$ cat config.mk
export PLATFORM = ihp-sg13g2
export DESIGN_NAME = bpsk_packet_assemble
export DESIGN_NICKNAME = d
export VERILOG_FILES = /design/src/rtl/bpsk_packet_assemble.sv
export SDC_FILE = /design/constraint.sdc
export NUM_CORES = 1
export LEC_CHECK = 0
export BUFFER_PORTS_ARGS = -buffer_cell sg13g2_buf_2
export CORE_MARGIN = 17
export CORE_UTILIZATION = 29
export DETAILED_ROUTE_END_ITERATION = 12
export SLEW_MARGIN = 15
export SYNTH_ARGS = -nofsm -noshare
export SYNTH_HDL_FRONTEND = slang
export SYNTH_SLANG_ARGS = --single-unit
$ cat constraint.sdc
create_clock -name clk -period 1.94 [get_ports clk]
set_clock_uncertainty 0.2 [all_clocks]
set_input_delay 0.388 -clock clk [delete_from_list [all_inputs] [get_ports clk]]
set_output_delay 0.388 -clock clk [all_outputs]
set_load 0.1 [all_outputs]
$ cat src/rtl/bpsk_packet_assemble.sv
// Purpose : hunt a sync word (with bit-error tolerance) in a demodulated BPSK bit stream, then gather PACKET_WIDTH LSB-first bytes into a parallel packet.
// Latency : sync_lock rises one edge after the last sync bit; ready rises one edge after the last payload bit.
// Backpres: none towards the slicer; bits arriving while a packet is held are dropped and flagged on overrun.
//
// Ports
//   clk        : single system clock, rising edge
//   rst_n      : asynchronous active-low reset
//   bit_in     : demodulated bit, qualified by bit_valid
//   bit_valid  : one-cycle strobe per recovered bit
//   done       : downstream consumed the held packet (only looked at while holding)
//   sys_packet : assembled packet, byte 0 is the first byte received
//   ready      : packet complete and stable
//   sync_lock  : high while collecting or holding
//   overrun    : one-cycle pulse per bit dropped while holding
module bpsk_packet_assemble #(
    parameter int                    PACKET_WIDTH = 4,
    parameter int                    SYNC_WIDTH   = 16,
    parameter logic [SYNC_WIDTH-1:0] SYNC_WORD    = SYNC_WIDTH'(16'h2DD4),
    parameter int                    SYNC_TOL     = 1
) (
    input  logic                         clk,
    input  logic                         rst_n,
    input  logic                         bit_in,
    input  logic                         bit_valid,
    input  logic                         done,
    output logic [PACKET_WIDTH-1:0][7:0] sys_packet,
    output logic                         ready,
    output logic                         sync_lock,
    output logic                         overrun
);

    localparam int CNT_W = $clog2(SYNC_WIDTH + 1);
    localparam int IDX_W = (PACKET_WIDTH > 1) ? $clog2(PACKET_WIDTH) : 1;

    localparam logic [CNT_W-1:0] FILL_FULL = CNT_W'(SYNC_WIDTH);
    // A tolerance at or above the word length accepts anything; clamp it so it fits the counter.
    localparam logic [CNT_W-1:0] TOL_CNT   = (SYNC_TOL >= SYNC_WIDTH) ? FILL_FULL : CNT_W'(SYNC_TOL);
    localparam logic [IDX_W-1:0] LAST_IDX  = IDX_W'(PACKET_WIDTH - 1);

    typedef enum logic [1:0] {
        S_HUNT    = 2'd0,
        S_COLLECT = 2'd1,
        S_HOLD    = 2'd2
    } state_t;

    state_t state;

    // Only the youngest SYNC_WIDTH-1 bits need storing: together with the
    // incoming bit they form the full candidate window, the oldest bit would
    // be shifted out on the very edge it is compared.
    logic [SYNC_WIDTH-2:0] sync_hist;
    logic [CNT_W-1:0]      fill_cnt;

    // Likewise the byte shifter keeps the 7 bits already received; the 8th
    // arrives on the edge that writes the byte out.
    logic [6:0]            byte_sr;
    logic [2:0]            bit_cnt;
    logic [IDX_W-1:0]      byte_idx;

    logic [SYNC_WIDTH-1:0] next_sync;
    logic [SYNC_WIDTH-1:0] sync_diff;
    logic [CNT_W-1:0]      sync_dist;
    logic [CNT_W-1:0]      fill_next;
    logic                  sync_hit;
    logic [7:0]            byte_next;

    assign next_sync = {sync_hist, bit_in};
    assign sync_diff = next_sync ^ SYNC_WORD;
    assign fill_next = (fill_cnt == FILL_FULL) ? fill_cnt : fill_cnt + CNT_W'(1);
    assign byte_next = {bit_in, byte_sr};

    // Hamming distance between the candidate window and the sync word.
    always_comb begin
        sync_dist = '0;
        for (int i = 0; i < SYNC_WIDTH; i++) begin
            sync_dist = sync_dist + CNT_W'(sync_diff[i]);
        end
    end

    // The fill guard stops the zeroed history from contributing to a match:
    // a full SYNC_WIDTH genuine bits must have been seen since entering hunt.
    assign sync_hit = (sync_dist <= TOL_CNT) && (fill_next == FILL_FULL);

    always_ff @(posedge clk or negedge rst_n) begin
        if (!rst_n) begin
            state      <= S_HUNT;
            sync_hist  <= '0;
            fill_cnt   <= '0;
            byte_sr    <= '0;
            bit_cnt    <= '0;
            byte_idx   <= '0;
            sys_packet <= '0;
            ready      <= 1'b0;
            sync_lock  <= 1'b0;
            overrun    <= 1'b0;
        end else begin
            overrun <= 1'b0;
            case (state)
                S_HUNT: begin
                    if (bit_valid) begin
                        sync_hist <= next_sync[SYNC_WIDTH-2:0];
                        fill_cnt  <= fill_next;
                        if (sync_hit) begin
                            state     <= S_COLLECT;
                            sync_lock <= 1'b1;
                            bit_cnt   <= '0;
                            byte_idx  <= '0;
                        end
                    end
                end

                S_COLLECT: begin
                    if (bit_valid) begin
                        byte_sr <= byte_next[7:1];
                        bit_cnt <= bit_cnt + 3'd1;
                        if (bit_cnt == 3'd7) begin
                            sys_packet[byte_idx] <= byte_next;
                            if (byte_idx == LAST_IDX) begin
                                state <= S_HOLD;
                                ready <= 1'b1;
                            end else begin
                                byte_idx <= byte_idx + IDX_W'(1);
                            end
                        end
                    end
                end

                S_HOLD: begin
                    // A bit arriving here is lost even on the done cycle, so
                    // the next hunt starts from an empty history.
                    if (bit_valid) begin
                        overrun <= 1'b1;
                    end
                    if (done) begin
                        state     <= S_HUNT;
                        ready     <= 1'b0;
                        sync_lock <= 1'b0;
                        sync_hist <= '0;
                        fill_cnt  <= '0;
                    end
                end

                default: begin
                    state <= S_HUNT;
                end
            endcase
        end
    end

endmodule

==> impl_results.md, run 1 <==
- Hold-fix buffer count after cts: 0
- Placed Cells: roughly 320
- Layout Area Growth over Synthesis: 22.3%
- Total via count in the routed design: between 2k and 2.5k
- Fraction of layout instances using a drive strength above 1: 0.197
- Violations in the final reports: fanout limit
- Initial drt markers: 162
- Global-route congestion overflow total: 0
- Main area contributors after synthesis: dfrbpq_1 (60%), mux2_1 (13%), a22oi_1 (3.3%)
- Grt Metal4 use: 0
- Clock buffers created by TritonCTS: 17
- Aggregate negative setup slack: 0 ps
- Overall die height: 174 um
- Half-perimeter wire length after placement: 6.96 mm
- Cells after synthesis: 267
- FF/Latch Area: around 3400 um^2
- Final instance count without filler cells: around 350
- Final Hold Viols: 0
- Portion of total power attributed to combinational logic: 0.054
- Critical path type: register to register
- Critical path data arrival time: 1550 ps
- Overall Global Routing Usage: 0.0451
- IO buf count: 39
- Switching fraction of total power: 0.173
- Avg Cell Area, Syn: approximately 21 um^2
- Class of the tightest hold or removal check: input pin to register
- Warnings, synthesis: 1
- Placement row count: 36
- Overall die area: 30,100 um^2
- Detail-routed net length per standard cell: around 27 um
- Number of distinct library cells after synthesis: 30
- TAP cells: 0
- Post-synth net total: about 270
- Library cell occupying the most area in the post-synthesis netlist: dfrbpq_1
- Post-CTS Setup Repair Bufs: 0
- Number of inserted filler cells in the final layout: 1,161
- CTS sink count: 69
- Kind of launch point of the worst setup path: register
- Placeable core area: 18,900 um^2
- Minimum clock period after layout: 1590 ps
- PnR Total Power: 4.06 mW
- Most congested layer reported by global routing: Metal2
- RSZ-0062 raised after global routing: no
- Global-route wire length before repair: 15.5 mm
- Synthesized flop and latch total: 69
- Share of the clock period used by the worst path: 0.819
- CTS tree: built
- Biggest fanout along the worst timing path: 8
- Net count reported at finish: 347
- Number of max-fanout violations in the final report: 1
- Most common cell after layout, fill and taps aside: dfrbpq_1
- RD Place Congestion: 0.505
- Resize count post-CTS: 0
- Root cell of the clock tree: buf_8
- Least-Margin Pin Slew: between 200 and 300 ps
- Multi-input combinational cell area: 2010 um^2
- Maximum number of pins on one net before global-route repair: 17
- Outcome: finished, violations left
- Deepest level of the CTS H-tree: 4
- Diode insertion count for antenna repair: 0
- Number of antenna violations at the first check in global routing: 0
- Worst skew pair latency: around 300 ps
- Core utilization of the finished layout: 0.365
- Total Routed Length: 9.45 mm
- Internal power of the cells: 3.36 mW
- Routed Antenna Nets: 0
- Synth Flop Type: dfrbpq_1
- Relative slew margins: 0.890
- Highest ir drop seen on vdd: 9.95 mV
- Fraction of power consumed by sequential logic: 0.513
- 1st-pass router iterations: 4
- CP endpoint kind: register
- Clock-pin slew on the worst setup and hold paths: 30 ps
- Leakage power: roughly 800 nW
- DRC violation count after routing: 0
- Max Clock Freq: 629 MHz
- Portion of the post-synthesis area used by sequential elements: 0.599
- Top-level I/O count: 40
- Final Setup Violations: 0
- Area share of the largest cell type after synthesis: 0.599
- Clock power share: 0.433
- CTS max path bufs: 2
- Required @ worst endpoint: between 1500 and 2000 ps
- Via count of the first global-routing pass: 2,319
- Total power density per cell area: approximately 600 nW/um^2
- Final Max Slew Viols: 0
- Die Wd: 174 um
- Commonest non-fill, non-tap cells in the layout: dfrbpq_1 (69), buf_2 (42), mux2_1 (39)
- Initial core utilization: 0.298
- GR Util Metal3: 0.0714
- Area of the mapped netlist: 5650 um^2
- Max_cap viols: 0
- Metal2 track utilization from global routing: 0.114
- Switching power: around 700 uW
- Average vias per placed instance: 6.11
==> metrics by stage <==
step	area [um^2]	hold slack, ps	setup WS [ps]
6_report	6910	50.1	350
5_1_grt	6910	21.2	214
3_3_place_gp	6100	87.8	197
3_5_place_dp	6100	104	122
2_1_floorplan	5650	82.9	400
4_1_cts	6910	36.5	330
==> critical path, stage by stage (launching register included) <==
cell and delay, ps:
dfrbpq_1 260, nand4_1 220, xor2_1 160, nor4_2 150
nand4_1 220, nor2_2 150, a221oi_1 100
==> cell families (layout without fill, tap and decap cells) <==
group	after synthesis	count (layout)	share of synthesized area
flops	69	69	0.599
simple gates	62	62	0.104
compound gates	51	51	0.0924
mux	39	39	0.125
xor+xnor	13	13	0.0334
buf+inv	33	117	0.0459
==> power by group through the flow <==
stage	registers, mW	clock network, mW	logic, mW
floorplan	2.08	0	0.192
global route	2.10	1.84	0.252
CTS	2.09	1.78	0.219
global placement	2.10	0	0.212
detailed placement	2.10	0	0.218
finish	2.09	1.76	0.220
==> metal layers <==
metal   routed length, um  up-vias
Metal5                  0        -
Metal4                 97        0
Metal3               4270       27
Metal2               5080      974
Metal1                  -     1142
==> state kept, by name, indices dropped and copies added (netlist names), 2 cells and up <==
| register | count |
|---|---|
| byte_idx | 2 |
| byte_sr | 7 |
| bit_cnt | 3 |
| sys_packet | 32 |
| sync_hist | 15 |
| state | 2 |
| fill_cnt | 5 |
==> final timing paths <==
| kind | startpoint | to | slack (ps) | cells past startpoint |
|---|---|---|---|---|
| worst max register to register | fill_cnt[1]$_DFFE_PN0P_ | bit_cnt[1]$_DFFE_PN0P_ | 350 | 6 |
| worst min-delay path | done | state[1]$_DFFE_PN0P_ | 50 | 2 |
| max in group asynchronous | rst_n | sync_hist[10]$_DFFE_PN0P_ | 880 | 3 |
| worst min register to register | ready$_DFFE_PN0P_ | ready$_DFFE_PN0P_ | 110 | 2 |
| min in group asynchronous | rst_n | sys_packet[21]$_DFFE_PN0P_ | 130 | 1 |
| worst max-delay path | fill_cnt[1]$_DFFE_PN0P_ | bit_cnt[1]$_DFFE_PN0P_ | 350 | 6 |
==> cell type report <==
cell class	instances	area share
Sequential cell	69	0.489
Clock buffer	17	0.108
Clock inverter	11	0.00867
Inverter	24	0.0189
Multi-Input combinational cell	165	0.291
Timing Repair Buffer	65	0.0840
==> Yosys cell counts, types with 2 or more instances <==
cell / number
mux2_1: 39
or2_1: 4
xnor2_1: 9
a22oi_1: 17
nand2_1: 12
nor2_2: 2
nor4_2: 2
buf_1: 5
a21o_1: 5
nor2_1: 13
nand4_1: 3
nand3_1: 5
dfrbpq_1: 69
inv_1: 24
nand2b_1: 3
nor3_2: 4
nor3_1: 4
a21oi_1: 11
o21ai_1: 16
xor2_1: 4
a221oi_1: 2
and2_1: 3
nor2b_1: 4
Power figures use the tool's default switching activity.
==> inputs of run 2 (changes only) <==
clock period = 1.6 ns   (was 1.94 ns; I/O delays follow)
==> run 2 against run 1 <==
The flow still finishes with violations (fanout limit). Routed wire length rose by 2.2%. Cell count rose by 3.4%. Via count grew 1.1%. Hold slack worse by 20 ps. Global-route usage is 0.12 points higher.
==> impl_results.md, run 2 (synthesized netlist as in run 1, its figures left out) <==
- CTS sink count: 69
- Relative slew margins: 0.910
- Outcome: finished, violations left
- Deepest level of the CTS H-tree: 4
- Net count reported at finish: about 360
- Top-level I/O count: 40
- Register name with the most flops: sys_packet
- Overall die height: between 150 and 200 um
- Critical path type: register to register
- RD Place Congestion: 0.499
- Average vias per placed instance: 5.97
- Minimum clock period after layout: 1480 ps
- Crit path cell chain: buf_1 -> xnor2_1 -> nand3_1 -> nor4_2 -> nand4_1 -> buf_2 -> nand2b_1 -> o21ai_1
- Metal2 wire length: 5.37 mm
- Cell type of the slowest stage on the worst timing path: dfrbpq_1
- 1st-pass router iterations: 4
- Initial drt markers: between 100 and 150
- Final instance count without filler cells: 363
- Via count of the first global-routing pass: 2,340
- Initial core utilization: 0.298
- Kind of launch point of the worst setup path: register
- Leakage power: between 700 and 800 nW
- Clock-pin slew on the worst setup and hold paths: 30 ps
- Diode insertion count for antenna repair: 0
- Core utilization of the finished layout: 0.370
- Worst-case setup slack after placement: 9.55 ps
- Critical Path End: sync_lock$_DFFE_PN0P_
- Global-route congestion overflow total: 0
- Critical path data arrival time: 1440 ps
- Final Setup Violations: 0
- Most congested layer reported by global routing: Metal2
- Clock buffers created by TritonCTS: 17
- Root cell of the clock tree: buf_8
- Origin of the worst setup path: fill_cnt[0]$_DFFE_PN0P_
- Placeable core area: 18,900 um^2
- Violations in the final reports: fanout limit
- Metal2 track utilization from global routing: 0.121
- Placed Cells: 332
- Total Routed Length: 9.66 mm
- Layout Area Growth over Synthesis: 23.9%
- Placement row count: 36
- Commonest non-fill, non-tap cells in the layout: dfrbpq_1 (69), buf_2 (45), mux2_1 (39)
- CP endpoint kind: register
- Registers with the most flip-flops: sys_packet: 32 flops, sync_hist: 15 flops, byte_sr: 7 flops
- Metal3 wirelength from detailed routing: 4.20 mm
- Number of antenna violations at the first check in global routing: 0
- Required @ worst endpoint: 1550 ps
- Detail-routed net length per standard cell: 26.6 um
- Final Max Slew Viols: 0
- Total power density per cell area: 705 nW/um^2
- DRC violation count after routing: 0
- Overall Global Routing Usage: 0.0462
- Worst Slack Setup Final: 117 ps
- Overall die area: 30,100 um^2
- Capture instance of the worst register-to-register path: sync_lock$_DFFE_PN0P_
- TAP cells: 0
- Total Metal4 wirelength after detailed routing: 97 um
- Highest ir drop seen on vdd: 5.44 mV
- Worst skew pair latency: roughly 300 ps
- FF-to-FF setup slack: 120 ps
- Total via count in the routed design: around 2.2k
- Final Hold Viols: 0
- CTS tree: built
- Routed Antenna Nets: 0
- Maximum single-stage delay on the critical path: between 150 and 200 ps
- IO buf count: 39
- Number of cells on the worst reg-to-reg path: 8
- Max Clock Freq: 674 MHz
- GR Util Metal3: 0.0698
- Maximum number of pins on one net before global-route repair: 17
- Die Wd: 174 um
- Least-Margin Pin Slew: 226 ps
- Half-perimeter wire length after placement: 7.08 mm
- Max_cap viols: 0
- Class of the tightest hold or removal check: input pin to async pin
- Number of flip-flops under the largest register name: 32
- Startpoint of the worst-slack reg-to-reg timing path: fill_cnt[0]$_DFFE_PN0P_
- Biggest fanout along the worst timing path: 8
- Number of inserted filler cells in the final layout: 1,170
- Most common cell after layout, fill and taps aside: dfrbpq_1
- CTS max path bufs: 2
- Global-route wire length before repair: 15.8 mm
- Fraction of layout instances using a drive strength above 1: 0.201
- Number of max-fanout violations in the final report: 1
- Share of the clock period used by the worst path: 0.927
- Grt Metal4 use: 0
-- run 2: power breakdown --
part | internal (mW) | total (mW) | switching [mW]
Sequential | 2.45 | 2.52 | 0.0680
Clock | 1.51 | 2.13 | 0.611
Combinational | 0.121 | 0.291 | 0.170
-- run 2: worst min-delay path by stage --
stage,slack [ps],to,start,cells past startpoint
finish,30,sys_packet[6]$_DFFE_PN0P_,rst_n,1
floorplan,80,bit_cnt[1]$_DFFE_PN0P_,bit_cnt[1]$_DFFE_PN0P_,1
CTS,3,state[1]$_DFFE_PN0P_,done,2
detailed placement,110,sys_packet[4]$_DFFE_PN0P_,sys_packet[4]$_DFFE_PN0P_,1
global placement,90,ready$_DFFE_PN0P_,ready$_DFFE_PN0P_,2
global route,20,sys_packet[6]$_DFFE_PN0P_,rst_n,1
-- run 2: cell type report --
| cell class | instances | area, um^2 | share of cell area |
|---|---|---|---|
| Inverter | 24 | 131 | 0.0187 |
| Multi-Input combinational cell | 165 | 2010 | 0.287 |
| Sequential cell | 69 | 3380 | 0.483 |
| Timing Repair Buffer | 77 | 671 | 0.0959 |
| Clock buffer | 17 | 749 | 0.107 |
| Clock inverter | 11 | 59.9 | 0.00855 |
-- run 2: per-layer routing --
| layer | vias to the layer above | share of wire |
|---|---|---|
| Metal4 | 0 | 0.010 |
| Metal3 | 29 | 0.43 |
| Metal5 | - | 0 |
| Metal1 | 1171 | - |
| Metal2 | 967 | 0.56 |
-- run 2: repair_timing --
item / CTS / global route
hold buffers: 0 / 1
resized for setup: 0 / 0
endpoints found under the setup margin: 0 / 7
endpoints found under the hold margin: 0 / 1
setup buffers: 0 / 2
-- run 2: through the flow --
step	instance area, um^2	total power [mW]	TNS, ps	hold slack [ps]
2_1_floorplan	5650	2.75	0	82.9
3_3_place_gp	6160	2.82	0	90.4
3_5_place_dp	6160	2.83	0	108
4_1_cts	6970	4.96	0	2.58
5_1_grt	7000	5.10	-11.6	23.0
6_report	7000	4.94	0	29.9
-- run 2: worst max-delay path: cells and delay by family (launching register included) --
kind            cells  cell delay (ps)
compound gates      1              100
simple gates        4              450
xor+xnor            1              140
flops               1              190
buf+inv             2              280
==> inputs of run 3 (changes only) <==
--- a/config.mk
+++ b/config.mk
@@ -10,4 +10,5 @@
 export CORE_UTILIZATION = 29
 export DETAILED_ROUTE_END_ITERATION = 12
+export REMOVE_ABC_BUFFERS = 1
 export SLEW_MARGIN = 15
 export SYNTH_ARGS = -nofsm -noshare
==> constraint.sdc (replaced) <==
create_clock -name clk -period 1.6 [get_ports clk]
set_clock_uncertainty 0.2 [all_clocks]
set_input_delay 0 -clock clk [delete_from_list [all_inputs] [get_ports clk]]
set_output_delay 0 -clock clk [all_outputs]
set_load 0.1 [all_outputs]
==> run 3 against run 2 <==
The flow still finishes with violations (fanout limit). Global-route usage shrank 0.15 points. Sequential share of layout area shrank 0.26 points. Utilization rose by 0.22 points. Non-clock buffer count rose by 2. Flip-flop and latch count unchanged.
==> impl_results.md, run 3 (synthesized netlist as in run 1, its figures left out) <==
- Violations in the final reports: fanout limit
- Half-perimeter wire length after placement: 7.01 mm
- Critical path type: register to register
- Placement row count: 36
- Share of the clock period used by the worst path: 0.931
- Placeable core area: between 15,000 and 20,000 um^2
- Via count of the first global-routing pass: 2,336
- Routed Antenna Nets: 0
- Post-route cell area: 7040 um^2
- Global-route congestion overflow total: 0
- Global-route wire length before repair: 15.3 mm
- Number of cells on the worst reg-to-reg path: 7
- Layout Area Growth over Synthesis: 24.7%
- Biggest fanout along the worst timing path: 5
- Total cell area at the placement stage: 6130 um^2
- Max_cap viols: 0
- Overall Global Routing Usage: 0.0447
- Kind of launch point of the worst setup path: register
- Fraction of layout instances using a drive strength above 1: 0.192
- Net count reported at finish: 361
- IO buf count: 39
- Relative slew margins: 0.867
- TAP cells: 0
- Class of the tightest hold or removal check: input pin to register
- PnR Total Power: 4.92 mW
- Final Setup Violations: 0
- Initial core utilization: 0.298
- Leakage power: 797 nW
- Number of instances on the worst hold path: 4
- Overall die height: 174 um
- Outcome: finished, violations left
- Hold slack: 83.6 ps
- Number of inserted filler cells in the final layout: 1,154
- Least-Margin Pin Slew: 333 ps
- Root cell of the clock tree: buf_8
- 1st-pass router iterations: 4
- Number of flip-flops under the largest register name: 32
- CTS max path bufs: 2
- RD Place Congestion: 0.512
- Highest ir drop seen on vdd: approximately 15 mV
- Register name with the most flops: sys_packet
- Commonest non-fill, non-tap cells in the layout: dfrbpq_1 (68), buf_2 (42), mux2_1 (39)
- CTS tree: built
- Registers with the most flip-flops: sys_packet: 32 flops, sync_hist: 15 flops, byte_sr: 7 flops
- Detail-routed net length per standard cell: 25.9 um
- Required @ worst endpoint: 1550 ps
- Initial drt markers: 50
- Final Max Slew Viols: 0
- Diode insertion count for antenna repair: 0
- Number of max-fanout violations in the final report: 1
- Die Wd: 174 um
- CTS sink count: 69
- Critical path data arrival time: 1440 ps
- Total power density per cell area: 699 nW/um^2
- Minimum clock period after layout: 1490 ps
- Top-level I/O count: 40
- Clock buffers created by TritonCTS: 17
- Number of antenna violations at the first check in global routing: 0
- Maximum number of pins on one net before global-route repair: 17
- Clock-pin slew on the worst setup and hold paths: approximately 30 ps
- Core utilization of the finished layout: 0.372
- Max Clock Freq: ~670 MHz
- Deepest level of the CTS H-tree: 4
- Overall die area: approximately 30,000 um^2
- FF-to-FF setup slack: 110 ps
- CP endpoint kind: register
- Worst skew pair latency: around 290 ps
- Most common cell after layout, fill and taps aside: dfrbpq_1
- Average vias per placed instance: 6.04
- Total Routed Length: 9.46 mm
- Total via count in the routed design: 2,206
- DRC violation count after routing: 0
- Final Hold Viols: 0
## run 3: cell types whose count changed in the layout (fill, tap and decap cells not counted), sizes merged
cell / delta
dlygate4sd3: +3
buf: -2
dlygate4sd2: +1
## run 3: worst paths after layout
check / start / end
max in group asynchronous: rst_n / fill_cnt[0]$_DFFE_PN0P_
hold / removal: bit_valid / overrun$_DFF_PN0_
hold reg to reg: ready$_DFFE_PN0P_ / ready$_DFFE_PN0P_
setup / recovery: fill_cnt[0]$_DFFE_PN0P_ / sync_lock$_DFFE_PN0P_
min in group asynchronous: rst_n / sys_packet[21]$_DFFE_PN0P_
setup reg to reg: fill_cnt[0]$_DFFE_PN0P_ / sync_lock$_DFFE_PN0P_
## run 3: final cells by class
cell class | instances | area (um^2) | share of cell area
flip-flops and latches | 69 | 3380 | 0.480
multi-input cells | 165 | 2010 | 0.285
clock buffers | 17 | 749 | 0.106
repair buffers | 79 | 709 | 0.101
inverters | 24 | 131 | 0.0186
clock inverters | 11 | 59.9 | 0.00850
## run 3: repair_timing
item | 4_1_cts | 5_1_grt
gates resized for setup | 0 | 3
setup endpoints to repair | 0 | 7
hold endpoints to repair | 35 | 0
setup buffers | 0 | 2
hold buffers | 5 | 0
## run 3: where the power goes
| group | total [mW] | internal, mW | switching, mW |
|---|---|---|---|
| logic | 0.281 | 0.118 | 0.164 |
| clock network | 2.12 | 1.51 | 0.602 |
| registers | 2.52 | 2.45 | 0.0723 |
| total | 4.92 | 4.08 | 0.838 |
## run 3: stage by stage
step | instances | worst slack [ps] | TNS [ps]
after detailed placement | 330 | 106 | 0
after CTS | 363 | 41.1 | 0
after global placement | 330 | 159 | 0
after floorplan | 258 | 139 | 0
final | 365 | 111 | 0
after global routing | 365 | -17.3 | -17.3
## run 3: worst max-delay path, stage by stage (launching register included)
cell and delay [ps]:
dfrbpq_1 220, nand4_1 170, xor2_1 150, nor4_2 160, nand4_1 130, buf_2 110, nand2b_1 100, o21ai_1 110
## run 3: metal layers
metal	wire length, um	global-route usage
Metal5	0	0
Metal4	41	0
Metal3	4400	0.0733
Metal2	5020	0.110
